<file path="src/rtl/dot_pkg.sv">
// Shared types and elaboration helpers for the streaming signed dot-product unit.
// The accumulator width is sized so a full vector of worst-case products never wraps.
package dot_pkg;

    typedef enum logic {
        ACC = 1'b0,
        OUT = 1'b1
    } state_t;

    function automatic int fullWidth(input int elemW, input int vecLen);
        return 2 * elemW + $clog2(vecLen) + 1;
    endfunction

    function automatic bit paramsOk(input int vecLen, input int lanes, input int accW);
        return (lanes > 0) && (vecLen >= lanes) && (vecLen % lanes == 0) && (accW >= 2);
    endfunction

endpackage

</file>
<file path="src/rtl/dot_lane_term.sv">
// One lane of the dot product: unsigned magnitude product, optionally negated
// when the resolved sign share says the term subtracts.
module dot_lane_term #(
    parameter int ELEM_W = 4
) (
    input  logic [ELEM_W-1:0]        a,
    input  logic [ELEM_W-1:0]        b,
    input  logic                     negate,
    output logic signed [2*ELEM_W:0] term
);

    logic [2*ELEM_W-1:0] prod;

    assign prod = a * b;
    assign term = negate ? -$signed({1'b0, prod}) : $signed({1'b0, prod});

endmodule

</file>
<file path="src/rtl/dot_product_stream.sv">
// Streaming sign-resolved dot product: LANES elements per beat, one result per
// VEC_LEN elements, delivered on a valid/ready output with an overflow flag.
module dot_product_stream
    import dot_pkg::*;
#(
    parameter int ELEM_W  = 4,
    parameter int VEC_LEN = 10,
    parameter int LANES   = 2,
    parameter int ACC_W   = 13
) (
    input  logic                      clk,
    input  logic                      rst_n,
    input  logic                      clear,
    input  logic                      in_valid,
    output logic                      in_ready,
    input  logic [LANES*ELEM_W-1:0]   in_a,
    input  logic [LANES*ELEM_W-1:0]   in_b,
    input  logic [LANES-1:0]          in_c,
    input  logic [LANES-1:0]          in_d,
    input  logic                      in_mode,
    output logic                      out_valid,
    input  logic                      out_ready,
    output logic [ACC_W-1:0]          out_result,
    output logic                      out_ovf
);

    localparam int BEATS  = VEC_LEN / LANES;
    localparam int FULL_W = fullWidth(ELEM_W, VEC_LEN);
    localparam int WIDE_W = (FULL_W > ACC_W) ? FULL_W : ACC_W;
    localparam int CNT_W  = (BEATS > 1) ? $clog2(BEATS) : 1;
    localparam int TERM_W = 2 * ELEM_W + 1;

    if (!paramsOk(VEC_LEN, LANES, ACC_W)) begin : gBadParams
        $error("dot_product_stream: VEC_LEN must be a multiple of LANES and ACC_W >= 2");
    end

    state_t                    stateReg;
    logic [CNT_W-1:0]          beatCntReg;
    logic signed [FULL_W-1:0]  accReg;
    logic                      modeReg;
    logic                      inReadyReg;
    logic                      outValidReg;
    logic [ACC_W-1:0]          resultReg;
    logic                      ovfReg;

    logic                      firstBeat;
    logic                      lastBeat;
    logic                      accept;
    logic                      modeEff;
    logic signed [TERM_W-1:0]  laneTerm [LANES];
    logic signed [FULL_W-1:0]  laneSum;
    logic signed [FULL_W-1:0]  accNext;
    logic signed [WIDE_W-1:0]  wideSum;
    logic                      ovfNext;

    assign firstBeat = (beatCntReg == '0);
    assign lastBeat  = (beatCntReg == CNT_W'(BEATS - 1));
    assign accept    = in_valid && inReadyReg;
    // Mode is taken live on beat 0 so the first beat already uses the new vector's mode.
    assign modeEff   = firstBeat ? in_mode : modeReg;

    for (genvar gi = 0; gi < LANES; gi++) begin : gLane
        dot_lane_term #(.ELEM_W(ELEM_W)) uLaneTerm (
            .a      (in_a[gi*ELEM_W +: ELEM_W]),
            .b      (in_b[gi*ELEM_W +: ELEM_W]),
            .negate (!modeEff && (in_c[gi] ^ in_d[gi])),
            .term   (laneTerm[gi])
        );
    end

    always_comb begin
        laneSum = '0;
        for (int i = 0; i < LANES; i++) begin
            laneSum = laneSum + FULL_W'(laneTerm[i]);
        end
    end

    assign accNext = (firstBeat ? '0 : accReg) + laneSum;
    assign wideSum = WIDE_W'(accNext);
    // Overflow whenever the low ACC_W bits no longer sign-extend back to the true sum.
    assign ovfNext = (wideSum != WIDE_W'($signed(wideSum[ACC_W-1:0])));

    always_ff @(posedge clk or negedge rst_n) begin
        if (!rst_n) begin
            stateReg    <= ACC;
            beatCntReg  <= '0;
            accReg      <= '0;
            modeReg     <= 1'b0;
            inReadyReg  <= 1'b0;
            outValidReg <= 1'b0;
            resultReg   <= '0;
            ovfReg      <= 1'b0;
        end else if (clear) begin
            stateReg    <= ACC;
            beatCntReg  <= '0;
            accReg      <= '0;
            inReadyReg  <= 1'b1;
            outValidReg <= 1'b0;
        end else begin
            case (stateReg)
                ACC: begin
                    inReadyReg <= 1'b1;
                    if (accept) begin
                        accReg <= accNext;
                        if (firstBeat) begin
                            modeReg <= in_mode;
                        end
                        if (lastBeat) begin
                            beatCntReg  <= '0;
                            stateReg    <= OUT;
                            inReadyReg  <= 1'b0;
                            outValidReg <= 1'b1;
                            resultReg   <= wideSum[ACC_W-1:0];
                            ovfReg      <= ovfNext;
                        end else begin
                            beatCntReg <= beatCntReg + CNT_W'(1);
                        end
                    end
                end
                OUT: begin
                    if (out_ready) begin
                        stateReg    <= ACC;
                        inReadyReg  <= 1'b1;
                        outValidReg <= 1'b0;
                    end
                end
            endcase
        end
    end

    assign in_ready   = inReadyReg;
    assign out_valid  = outValidReg;
    assign out_result = resultReg;
    assign out_ovf    = ovfReg;

endmodule

</file>
<file path="config.mk">
export PLATFORM = ihp-sg13g2
export DESIGN_NAME = dot_product_stream
export DESIGN_NICKNAME = d
export VERILOG_FILES = /design/src/rtl/dot_pkg.sv /design/src/rtl/dot_lane_term.sv /design/src/rtl/dot_product_stream.sv
export SDC_FILE = /design/constraint.sdc
export NUM_CORES = 1
export LEC_CHECK = 0
export BUFFER_PORTS_ARGS = -buffer_cell sg13g2_buf_2
export CORE_UTILIZATION = 40
export DETAILED_ROUTE_END_ITERATION = 6
export PLACE_DENSITY_LB_ADDON = 0.25
export SLEW_MARGIN = 20
export SYNTH_ARGS = -nofsm -noshare
export SYNTH_HDL_FRONTEND = slang
export SYNTH_HIERARCHICAL = 1
export SYNTH_SLANG_ARGS = --single-unit
</file>
<file path="constraint.sdc">
create_clock -name clk -period 10 [get_ports clk]
set_input_delay 1.5 -clock clk [delete_from_list [all_inputs] [get_ports clk]]
set_output_delay 1.5 -clock clk [all_outputs]
set_load 0.02 [all_outputs]
</file>
---- Word level (Yosys, flattened, before mapping) ----
Cells that the tools add are included.
storage, ports and cells
  register bits after elaboration ......... 33
  word-level logic and storage cells ...... 59
operators by class
  $add $sub $neg .......................... 5
  multiply operators ...................... 2
  eq/ne operators ......................... 5
  multiplexer cells ....................... 26
  bitwise logic cells ..................... 4
  reductions and logical operators ........ 10
operators with widths
  cell                                                            count
  13-bit two-way mux                                              4
  9-bit two-way mux                                               2
  8-bit negator with 9-bit output                                 2
  4-bit by 4-bit multiplier with 8-bit output                     2
  13-bit adder                                                    1
  1-bit two-way mux                                               13
  3-bit two-way mux                                               4
  9-bit by 9-bit adder with 10-bit output                         1
  3-bit != test (second input constant)                           3
  1-bit case mux with 2 select lines                              3
  3-bit AND reduction                                             2
  4-bit AND reduction                                             1
  3-bit by 1-bit adder with 3-bit output (second input constant)  1
  3-bit equality test (second input constant)                     1
  1-bit logical AND                                               3
  3-bit logical NOT                                               1
  2-bit != test (second input constant)                           1
  1-bit NOT                                                       2
  2-bit AND reduction                                             1
  2-bit nonzero test                                              1
  1-bit bitwise XOR                                               2
  1-bit logical NOT                                               1

---- Logic depth before layout (Yosys ltp) ----
Gate-level depths: netlist of run 1.
  depth in word-level cells ............... 10
  gate-level depth with buffers ........... 25
  mapped depth without buffers ............ 20

---- Hierarchy ----
Netlist of run 1, hierarchy kept.
by module, submodules not included
  module              instances  cells each  area each (µm²)
  dot_product_stream  1          455         5695.0
  dot_lane_term       2          145         1402.4

---- Worst setup path after synthesis of run 1 ----
No wires, ideal clock.
  path type ............................... input to register
  start point ............................. input in_b[7]
  end point ............................... register accReg[12]
  setup time .............................. 0.118 ns
  data arrival time ....................... 4.301 ns
  path slack .............................. 5.581 ns
  cell stages on the path ................. 22
  path buffers ............................ 2
  path through ............................ and2_2 -> mux2_1 -> a221oi_1 -> mux2_2 -> nor2_1 -> a21oi_1 -> mux2_2 -> o21ai_1 -> xnor2_1 -> buf_2 -> nand2_1 -> and2_1 -> a221oi_1 -> o21ai_1 -> nor3_1 -> o21ai_1 -> a221oi_1 -> nand3_1 -> buf_2 -> a21o_1 -> a221oi_1 -> and3_1
RTL lines
  item                  line                       source
  from (decl)           dot_product_stream.sv:17   input logic [LANES*ELEM_W-1:0] in_b,
  to (signal assigned)  dot_product_stream.sv:104  accReg <= accNext;
  to (decl)             dot_product_stream.sv:39   logic signed [FULL_W-1:0] accReg;

==> run_results.csv, run 1 <==
group,metric,value,unit
sta,drv_slew,0,
routing,dr.pass1.iters,4,
logic_synthesis,yosys-top-cells-area,"dfrbpq_1 19%, o21ai_1 9.4%, nand2_1 9.0%, xnor2_1 6.8%, a21oi_1 5.6%",
logic_synthesis,synthTopCellsByCount,"105 x nand2_1, 88 x o21ai_1, 52 x a21oi_1",
worst_setup_path,crit_path_max_fanout,8,
worst_setup_path,r2r-start,"beatCntReg[0]$_DFFE_PN0P_",
final_layout,num-nets-final,807,
sta,hold_viol,0,
routing,via_count,5039,
floorplan,coreArea,0.0209,mm^2
sta,min_period,5.28,ns
routing,via_per_inst,6.41,
logic_synthesis,ys.flop_type,"dfrbpq_1",
floorplan,dieHeight,181,um
routing,wl_per_cell,21.5,um
worst_setup_path,required,10.05,ns
clock_tree,clkTransAtPathRegs,0.03,ns
clock_tree,cts_resized,0,
clock_tree,cts_tree,"done",
logic_synthesis,synth_area_per_cell,11.4,um^2
sta,rsz0062_at_grt,"no",
pwr,ir_drop,1.11,mV
floorplan,rows,38,
pwr,p_sw,254,uW
clock_tree,cts_sinks,33,
routing,drt_wl_total,16900,um
run_status,status,"finished clean",
worst_setup_path,critPathKind,"input pin to flip-flop",
sta,worstMarginPinSlew,0.492,ns
clock_tree,cts_hold_buf,0,
global_routing,grt_remaining_overflow,0,
logic_synthesis,synth_cell_types,35,
sta,maxSlewHeadroom,0.804,
placed_design,pre_cts_ws,4.59,ns
hold_path,holdCritPathClass,"flip-flop to flip-flop",
clock_tree,insertion_delay,0.17,ns
clock_tree,cts_buffers,9,
sta,setup_viol,0,
logic_synthesis,yosysTopAreaCell,"dfrbpq_1",
sta,max_freq,189,MHz
worst_setup_path,regToRegSetupSlack,5.98,ns
global_routing,grt_pass1_wl,28700,um
routing,ant_nets,0,
pwr,internal-power,412,uW
worst_setup_path,cp-end-kind,"flip-flop",
logic_synthesis,syn_area,0.00850,mm^2
logic_synthesis,synthesis.nets,771,
logic_synthesis,syn_inst,745,
worst_setup_path,arrival,5.34,ns
pwr,powerDensity,74.9,mW/mm^2
clock_tree,postCtsSetupRepairBufs,0,
worst_setup_path,r2r_cells,19,
global_routing,grt_pass1_vias,4972,
pwr,clock_power_share,0.161,
logic_synthesis,synth_most_common_cell,"nand2_1",
worst_setup_path,r2r-end,"accReg[12]$_DFFE_PN0P_",
global_routing,grt_max_degree,9,
pwr,seq_power_share,0.333,
hold_path,hp-start,"out_result[5]$_DFFE_PN0P_",
global_routing,grt_use_total,0.0696,
floorplan,die-area,0.0327,mm^2
final_layout,n_antenna_cell,0,
sta,drv_fanout,0,
placed_design,dpl.cell_count,770,
logic_synthesis,synth_top_area_frac,0.190,
hold_path,holdPathEnd,"out_result[5]$_DFFE_PN0P_",
logic_synthesis,synth-seq-cells,33,
final_layout,final_core_util,0.426,
clock_tree,cts.path.max_buffers,2,
final_layout,finalNonFillerCells,786,
final_layout,layout-drive-gt1-share,0.0763,
floorplan,tap_cells,0,
worst_setup_path,start_kind,"input pin",
placed_design,port_buffers,40,
floorplan,fp.dieW,181,um
floorplan,initial_core_util,0.407,
sta,final.setup_skew,0.00184,ns
placed_design,dp_hpwl,13800,um
pwr,comb_power_share,0.506,
clock_tree,htree_levels,3,
sta,layout_setup_ws,4.72,ns
hold_path,min_path_cells,2,
floorplan,ios,42,
pwr,p_leak,775,nW
clock_tree,cts_root_buf,"buf_8",
final_layout,area_growth_syn_to_layout,4.78,%
routing,drt-initial-drc-count,328,
pwr,netSwitchingFraction,0.381,
placed_design,globalplace.congestion,0.496,
logic_synthesis,ys_warn_count,5,
routing,drc,0,
flow_run,cap_violations,0,
global_routing,antenna_found_initial,0,
sta,final.setup.tns,0,ns
sta,period_share,0.528,
logic_synthesis,ys_seq_area_frac,0.190,
sta,fin_hold_ws,0.278,ns
power groups by stage:
stage / sequential [mW] / combinational (mW) / clock, mW
after floorplan: 0.215 / 0.283 / 0
after global placement: 0.223 / 0.326 / 0
after detailed placement: 0.223 / 0.335 / 0
after CTS: 0.222 / 0.335 / 0.108
after global routing: 0.225 / 0.379 / 0.115
final: 0.222 / 0.338 / 0.107
kinds of logic after synthesis:
group | after synthesis | share of synthesized area
other cells | 1 | 0.000854
xor+xnor | 56 | 0.0956
compound gates | 191 | 0.225
buf+inv | 85 | 0.0786
flops | 33 | 0.190
simple gates | 365 | 0.377
mux | 14 | 0.0331
critical path, cell delays in order:
cell	delay, ns
buf_2	0.09
buf_1	0.14
and2_2	0.14
mux2_1	0.12
a221oi_1	0.22
mux2_2	0.27
nand2b_1	0.10
a221oi_1	0.14
mux2_2	0.16
nor4_1	0.05
nor3_1	0.42
xnor2_1	0.27
nor2_1	0.07
a221oi_1	0.16
o21ai_1	0.10
nor3_1	0.23
o21ai_1	0.09
a221oi_1	0.21
nand3_1	0.24
buf_1	0.19
a21oi_1	0.17
or4_1	0.13
and3_1	0.10
flip-flops by register name (all words and copies together) (netlist names):
register,cells
in_ready,1
accReg,13
out_valid,1
stateReg,1
beatCntReg,3
modeReg,1
out_result,13
worst max-delay path by stage:
stage,to,from,slack [ns]
after floorplan,accReg[12]$_DFFE_PN0P_,in_b[7],5.58
after global placement,accReg[12]$_DFFE_PN0P_,in_b[3],4.72
after detailed placement,accReg[12]$_DFFE_PN0P_,in_b[3],4.59
after CTS,accReg[12]$_DFFE_PN0P_,in_b[3],4.77
after global routing,accReg[12]$_DFFE_PN0P_,in_b[3],4.19
final,accReg[12]$_DFFE_PN0P_,in_b[3],4.72
area by class of cell:
| type | count | area, um^2 |
|---|---|---|
| clock buffer | 9 | 212 |
| tie | 1 | 7.26 |
| multi-input combinational | 626 | 6210 |
| timing repair buffer | 84 | 682 |
| fill | 1382 | 12000 |
| sequential | 33 | 1620 |
| clock inverter | 7 | 38.1 |
| inverter | 26 | 142 |
metal layers:
metal | GRT usage | up-vias | wire (um)
Metal5 | 0 | - | 0
Metal4 | 0 | 0 | 248
Metal3 | 0.108 | 60 | 7530
Metal2 | 0.179 | 2293 | 9160
Metal1 | - | 2686 | -
cells in the final DEF, fill, tap and decap left out, types with 14 or more instances in the layout:
master and instances:
inv_1 33, a22oi_1 16, a221oi_1 14, o21ai_1 88, xor2_1 16, nand2_1 105, and2_1 27, a21o_1 21
nor2_1 51, nor2b_1 20, buf_2 40, xnor2_1 40, dfrbpq_1 33, nor3_1 36, nand2b_1 18, nand3_1 43
buf_1 44, a21oi_1 52
stage by stage:
| step | cell area, um^2 | total power, mW |
|---|---|---|
| 2_1_floorplan | 8500 | 0.499 |
| 3_3_place_gp | 8660 | 0.549 |
| 3_5_place_dp | 8660 | 0.558 |
| 4_1_cts | 8910 | 0.665 |
| 5_1_grt | 8910 | 0.719 |
| 6_report | 8910 | 0.667 |
(Power assumes the default switching activity.)
==> inputs of run 2 (changes only) <==
--- a/config.mk
+++ b/config.mk
@@ -5,6 +5,7 @@
 export SDC_FILE = /design/constraint.sdc
 export NUM_CORES = 1
 export LEC_CHECK = 0
+export ABC_AREA = 1
 export BUFFER_PORTS_ARGS = -buffer_cell sg13g2_buf_2
 export CORE_UTILIZATION = 40
 export DETAILED_ROUTE_END_ITERATION = 6
==> constraint.sdc (replaced) <==
create_clock -name clk -period 4.85 [get_ports clk]
set_input_delay 0.7275 -clock clk [delete_from_list [all_inputs] [get_ports clk]]
set_output_delay 0.7275 -clock clk [all_outputs]
set_load 0.02 [all_outputs]
==> run 2 against run 1 <==
- largest cell class unchanged
- sequential share of layout area up 6.8 points
- die area decreased by 25%
- clock skew grew 0.0054 ns
- area after synthesis fell by 30%
- clock-buffer cell count stayed put
- final cell count down 29%
- register-to-register slack worse by 4.2 ns
- worst hold slack gained 0.011 ns
- sequential power grew 130%
- cell area decreased by 27%
- synthesized cell count shrank 33%
- global-route usage fell by 1.1 points
==> run_results.csv, run 2 <==
group,metric,value,unit
placed_design,port_buffers,40,
clock_tree,cts_buffers,9,
logic_synthesis,ys_warn_count,5,
logic_synthesis,syn_area,0.00591,mm^2
placed_design,pre_cts_ws,1.17,ns
sta,rsz0062_at_grt,"no",
placed_design,dp_hpwl,8400,um
final_layout,finalNonFillerCells,559,
clock_tree,cts_root_buf,"buf_4",
worst_setup_path,r2r-end,"out_result[12]$_DFFE_PN0P_",
routing,drt_wl_total,9910,um
placed_design,place_area,0.00632,mm^2
final_layout,final_common_cell,"nand2_1",
routing,ant_nets,0,
floorplan,dieHeight,157,um
worst_setup_path,critPathMostFrequentCell,"nand2_1",
routing,via_count,2989,
placed_design,dpl.cell_count,543,
routing,dr.pass1.iters,4,
final_layout,fill_cells,917,
floorplan,ios,42,
worst_setup_path,regToRegSetupSlack,1.78,ns
global_routing,antenna_found_initial,0,
clock_tree,postCtsSetupRepairBufs,0,
sta,final.setup_skew,0.00726,ns
clock_tree,insertion_delay,0.23,ns
floorplan,coreArea,0.0142,mm^2
global_routing,grt_remaining_overflow,0,
global_routing,grt_pass1_wl,17100,um
sta,maxSlewHeadroom,0.897,
routing,via_per_inst,5.35,
routing,drt-initial-drc-count,110,
worst_setup_path,start_kind,"input pin",
routing,wl_metal3,4310,um
logic_synthesis,synthesis.nets,523,
sta,period_share,0.704,
final_layout,layout.cells.most_common_list,"113 x nand2_1, 63 x inv_1, 49 x nand3_1, 40 x buf_2, 39 x nand2_2",
clock_tree,cts_hold_buf,0,
sta,min_period,3.42,ns
flow_run,cap_violations,0,
hold_path,hp-start,"stateReg$_DFF_PN0_",
worst_setup_path,critPathKind,"input pin to flip-flop",
global_routing,grt_max_degree,9,
worst_setup_path,r2r_cells,25,
floorplan,die-area,0.0245,mm^2
routing,dr_wl_metal4,87,um
pwr,powerDensity,222,mW/mm^2
sta,drv_slew,0,
worst_setup_path,max_stage_delay,0.14,ns
final_layout,area_growth_syn_to_layout,9.69,%
sta,fin_hold_ws,0.288,ns
clock_tree,cts.path.max_buffers,2,
hold_path,holdPathEnd,"out_valid$_DFFE_PN0P_",
final_layout,n_antenna_cell,0,
logic_synthesis,synth_cell_types,26,
sta,hold_viol,0,
logic_synthesis,ys_seq_area_frac,0.273,
global_routing,grt_use_total,0.0587,
routing,metal2Wirelength,5510,um
floorplan,initial_core_util,0.417,
routing,drc,0,
clock_tree,htree_levels,3,
worst_setup_path,arrival,3.52,ns
logic_synthesis,synth_area_per_cell,11.9,um^2
hold_path,holdCritPathClass,"flip-flop to flip-flop",
hold_path,min_path_cells,1,
worst_setup_path,crit_path_max_fanout,4,
logic_synthesis,ys.flop_type,"dfrbpq_1",
sta,max_freq,293,MHz
sta,setup_viol,0,
sta,worstMarginPinSlew,0.259,ns
final_layout,finalInstanceArea,0.00649,mm^2
clock_tree,cts_tree,"done",
clock_tree,cts_sinks,33,
logic_synthesis,synthTopCellsByCount,"113 x nand2_1, 56 x inv_1, 49 x nand3_1",
pwr,p_leak,501,nW
logic_synthesis,synth-seq-cells,33,
global_routing,grt_pass1_vias,3169,
run_status,status,"finished clean",
floorplan,rows,31,
final_layout,num-nets-final,580,
pwr,ir_drop,7.89,mV
routing,wl_per_cell,17.7,um
worst_setup_path,cp-end-kind,"flip-flop",
placed_design,globalplace.congestion,0.526,
clock_tree,cts_resized,0,
sta,final.setup.tns,0,ns
floorplan,tap_cells,0,
final_layout,layout-drive-gt1-share,0.191,
sta,drv_fanout,0,
clock_tree,clkTransAtPathRegs,0.04,ns
logic_synthesis,yosysTopAreaCell,"dfrbpq_1",
sta,layout_setup_ws,1.43,ns
worst_setup_path,r2r-start,"beatCntReg[0]$_DFFE_PN0P_",
logic_synthesis,synth_most_common_cell,"nand2_1",
logic_synthesis,synth_top_area_frac,0.273,
worst_setup_path,slowest_stage,"nand3_1",
logic_synthesis,syn_inst,497,
worst_setup_path,required,4.96,ns
floorplan,fp.dieW,157,um
logic_synthesis,yosys-top-cells-area,"dfrbpq_1 27%, nand2_1 14%, xor2_1 8.1%, nand3_1 7.5%, nand2_2 7.2%",
==> run 2: changes by cell type after synthesis, sizes merged, moves of 27 or more <==
cell   previous run  this run
o21ai            88        32
buf              59         4
nand2           105       152
nor3             39         1
a21oi            52        17
inv              26        61
and2             29         2
==> run 2: logic make-up (layout without fill, tap and decap cells) <==
kind of cell,Yosys count,count (layout),share of synthesized area
simple gates,272,272,0.390
other cells,1,1,0.00123
buf+inv,65,127,0.0629
flops,33,33,0.273
xor+xnor,61,61,0.150
compound gates,54,54,0.0890
mux,11,11,0.0337
==> run 2: worst max-delay path: cells and delay by family <==
kind / cells / cell delay (ns)
compound gates: 3 / 0.26
buf+inv: 5 / 0.28
simple gates: 28 / 2.12
xor+xnor: 1 / 0.13
==> run 2: through the flow <==
step                      utilization  power, mW
after CTS                       0.458       1.45
after global routing            0.458       1.57
final                           0.458       1.44
after detailed placement        0.446       1.31
after floorplan                     -       1.14
after global placement          0.446       1.30
==> run 2: cell type report <==
class                   count  area, um^2  share of cell area
clock inverters             7        38.1             0.00587
inverters                  61         341              0.0526
flip-flops and latches     33        1620               0.249
multi-input cells         398        3920               0.604
repair buffers             50         435              0.0671
clock buffers               9         131              0.0201
tie cells                   1        7.26             0.00112
==> run 2: metal layers <==
layer   vias up  track usage  share of wire
Metal5        -            0              0
Metal4        0            0         0.0088
Metal3       16       0.0952           0.43
Metal2     1263        0.145           0.56
Metal1     1710            -              -
==> run 2: where the power goes <==
part	internal, mW	switching, mW
sequential	0.492	0.0246
combinational	0.309	0.473
clock	0.0722	0.0699
==> run 2: worst max path at each step <==
stage,depth (start not counted),startpoint,end
6_report,37,in_a[4],accReg[11]$_DFFE_PN0P_
5_1_grt,37,in_a[4],accReg[11]$_DFFE_PN0P_
4_1_cts,37,in_a[4],accReg[11]$_DFFE_PN0P_
3_5_place_dp,37,in_a[4],accReg[11]$_DFFE_PN0P_
3_3_place_gp,37,in_b[6],accReg[11]$_DFFE_PN0P_
2_1_floorplan,36,in_a[4],accReg[11]$_DFFE_PN0P_
==> inputs of run 3 (changes only) <==
==> constraint.sdc (replaced) <==
create_clock -name clk -period 2.74 [get_ports clk]
set_input_delay 0.411 -clock clk [delete_from_list [all_inputs] [get_ports clk]]
set_output_delay 0.411 -clock clk [all_outputs]
set_load 0.02 [all_outputs]
==> run 3 against run 2 <==
- the run now ends with negative setup slack unresolved
- clock power increased by 75%
- routed wire length increased by 19%
- sequential power increased by 77%
- global-route usage increased by 0.74 points
- clock-buffer cell count unchanged
- critical path depth fell by 7
- critical endpoint is now out_result[6]$_DFFE_PN0P_
==> run_results.csv, run 3 (synthesis gave the netlist of run 2 again) <==
group,metric,value,unit
sta,max_freq,344,MHz
clock_tree,cts_root_buf,"buf_4",
final_layout,n_antenna_cell,0,
routing,dr.pass1.iters,4,
floorplan,rows,31,
run_status,violations,"negative setup slack",
pwr,powerDensity,380,mW/mm^2
routing,drt-initial-drc-count,129,
routing,dr_wl_metal4,144,um
final_layout,fill_cells,855,
routing,via_per_inst,4.88,
routing,wl_metal3,4640,um
pwr,p_leak,417,nW
final_layout,seq_area,0.00162,mm^2
sta,period_share,1.06,
final_layout,final_common_cell,"buf_1",
worst_setup_path,max_stage_delay,0.19,ns
flow_run,cap_violations,0,
routing,drt_wl_total,11800,um
worst_setup_path,start_kind,"input pin",
clock_tree,cts_tree,"done",
pwr,ir_drop,14.4,mV
clock_tree,clkTransAtPathRegs,0.04,ns
routing,wl_per_cell,16.0,um
hold_path,holdCritPathClass,"flip-flop to flip-flop",
placed_design,dp_hpwl,9420,um
global_routing,grt_pass1_vias,3570,
final_layout,multi_input_area,0.00400,mm^2
global_routing,use_metal2,0.172,
floorplan,die-area,0.0245,mm^2
clock_tree,cts_sinks,33,
clock_tree,cts.path.max_buffers,2,
routing,metal2Wirelength,7050,um
sta,hold_viol,0,
clock_tree,htree_levels,3,
floorplan,tap_cells,0,
worst_setup_path,cp-end-kind,"flip-flop",
final_layout,layout-drive-gt1-share,0.196,
sta,drv_slew,0,
global_routing,grt_remaining_overflow,0,
pwr,comb_power_share,0.622,
global_routing,grt_pass1_wl,19600,um
global_routing,grt_use_metal4,0,
final_layout,layout.cells.most_common_list,"182 x buf_1, 95 x nand2_1, 57 x inv_1, 57 x nand2_2, 49 x nand3_1",
clock_tree,cts_buffers,9,
sta,maxSlewHeadroom,0.904,
floorplan,coreArea,0.0142,mm^2
sta,drv_fanout,0,
pwr,finalPower,3.08,mW
global_routing,grtUsagemetal3,0.0999,
sta,rsz0062_at_grt,"yes",
worst_setup_path,slowest_stage,"xor2_1",
floorplan,fp.dieW,157,um
worst_setup_path,required,2.84,ns
worst_setup_path,critPathKind,"input pin to flip-flop",
pwr,clock_power_share,0.081,
global_routing,antenna_found_initial,0,
placed_design,port_buffers,40,
sta,setup_viol,12,
floorplan,ios,42,
sta,fin_hold_ws,0.295,ns
sta,layout_setup_ws,-0.169,ns
pwr,p_sw,1.20,mW
global_routing,grt_use_total,0.0661,
clock_tree,insertion_delay,0.22,ns
floorplan,dieHeight,157,um
pwr,internal-power,1.88,mW
routing,via_count,3619,
pwr,seq_power_share,0.297,
routing,ant_nets,0,
worst_setup_path,crit_path_max_fanout,4,
routing,drc,0,
floorplan,initial_core_util,0.417,
global_routing,busiest_layer,"Metal2",
final_layout,num-nets-final,762,
placed_design,globalplace.congestion,0.511,
global_routing,grt_max_degree,9,
pwr,netSwitchingFraction,0.389,
worst_setup_path,arrival,3.01,ns
sta,min_period,2.91,ns
sta,worstMarginPinSlew,0.240,ns
sta,final.setup_skew,0.00806,ns
run_status,status,"finished, violations left",
final_layout,area_growth_syn_to_layout,36.7,%
run 3: cell types whose count changed in the layout (fill, tap and decap cells not counted), sizes merged:
cell / before / now
buf: 59 / 241
run 3: critical path: cells and delay by family:
kind                   cells  cell delay (ns)
buffers and inverters     10             0.76
XOR/XNOR                   5             0.66
multiplexers               1             0.13
AND/OR/NAND/NOR           12             0.81
AO/OA/AOI/OAI              2             0.23
run 3: power by group through the flow:
stage	registers, mW	logic, mW	clock network, mW
global placement	0.918	1.66	0
finish	0.913	1.91	0.250
global route	0.926	2.13	0.278
detailed placement	0.923	1.69	0
CTS	0.914	1.79	0.257
floorplan	0.953	1.08	0
run 3: path summary, 6_finish.rpt:
path                       slack [ns]                 startpoint                   endpoint  cells after the start
setup / recovery                -0.17                    in_b[7]  out_result[6]$_DFFE_PN0P_                     30
hold / removal                   0.30         stateReg$_DFF_PN0_      out_valid$_DFFE_PN0P_                      1
setup reg to reg                 0.03  beatCntReg[2]$_DFFE_PN0P_     accReg[10]$_DFFE_PN0P_                     29
hold reg to reg                  0.30         stateReg$_DFF_PN0_      out_valid$_DFFE_PN0P_                      1
max in group asynchronous        1.96                      rst_n      accReg[7]$_DFFE_PN0P_                      3
min in group asynchronous        0.57                      rst_n  out_result[5]$_DFFE_PN0P_                      2
run 3: layer usage:
metal / part of all wire / vias to the layer above
Metal5: 0 / -
Metal4: 0.012 / 0
Metal3: 0.39 / 42
Metal2: 0.60 / 1501
Metal1: - / 2076
run 3: layout make-up:
type,count,share of cell area
inverters,61,0.0435
clock inverters,7,0.00471
multi-input cells,398,0.495
tie cells,1,0.000897
flip-flops and latches,33,0.200
repair buffers,232,0.240
clock buffers,9,0.0162
run 3: stage by stage:
stage	instances	setup TNS [ns]	utilization	instance area, um^2	worst slack (ns)
after CTS	727	-0.450	0.556	7880	-0.0813
final	741	-1.64	0.571	8090	-0.169
after floorplan	497	-0.213	-	5930	-0.0522
after detailed placement	693	-3.70	0.524	7420	-0.400
after global placement	693	-2.41	0.524	7420	-0.280
after global routing	741	-4.76	0.571	8090	-0.417
run 3: what timing repair did:
item | in CTS | in global routing
hold buffers | 0 | 0
resized for setup | 19 | 25
setup buffers | 20 | 16
pin swaps | 30 | 45
setup endpoints to repair | 10 | 14
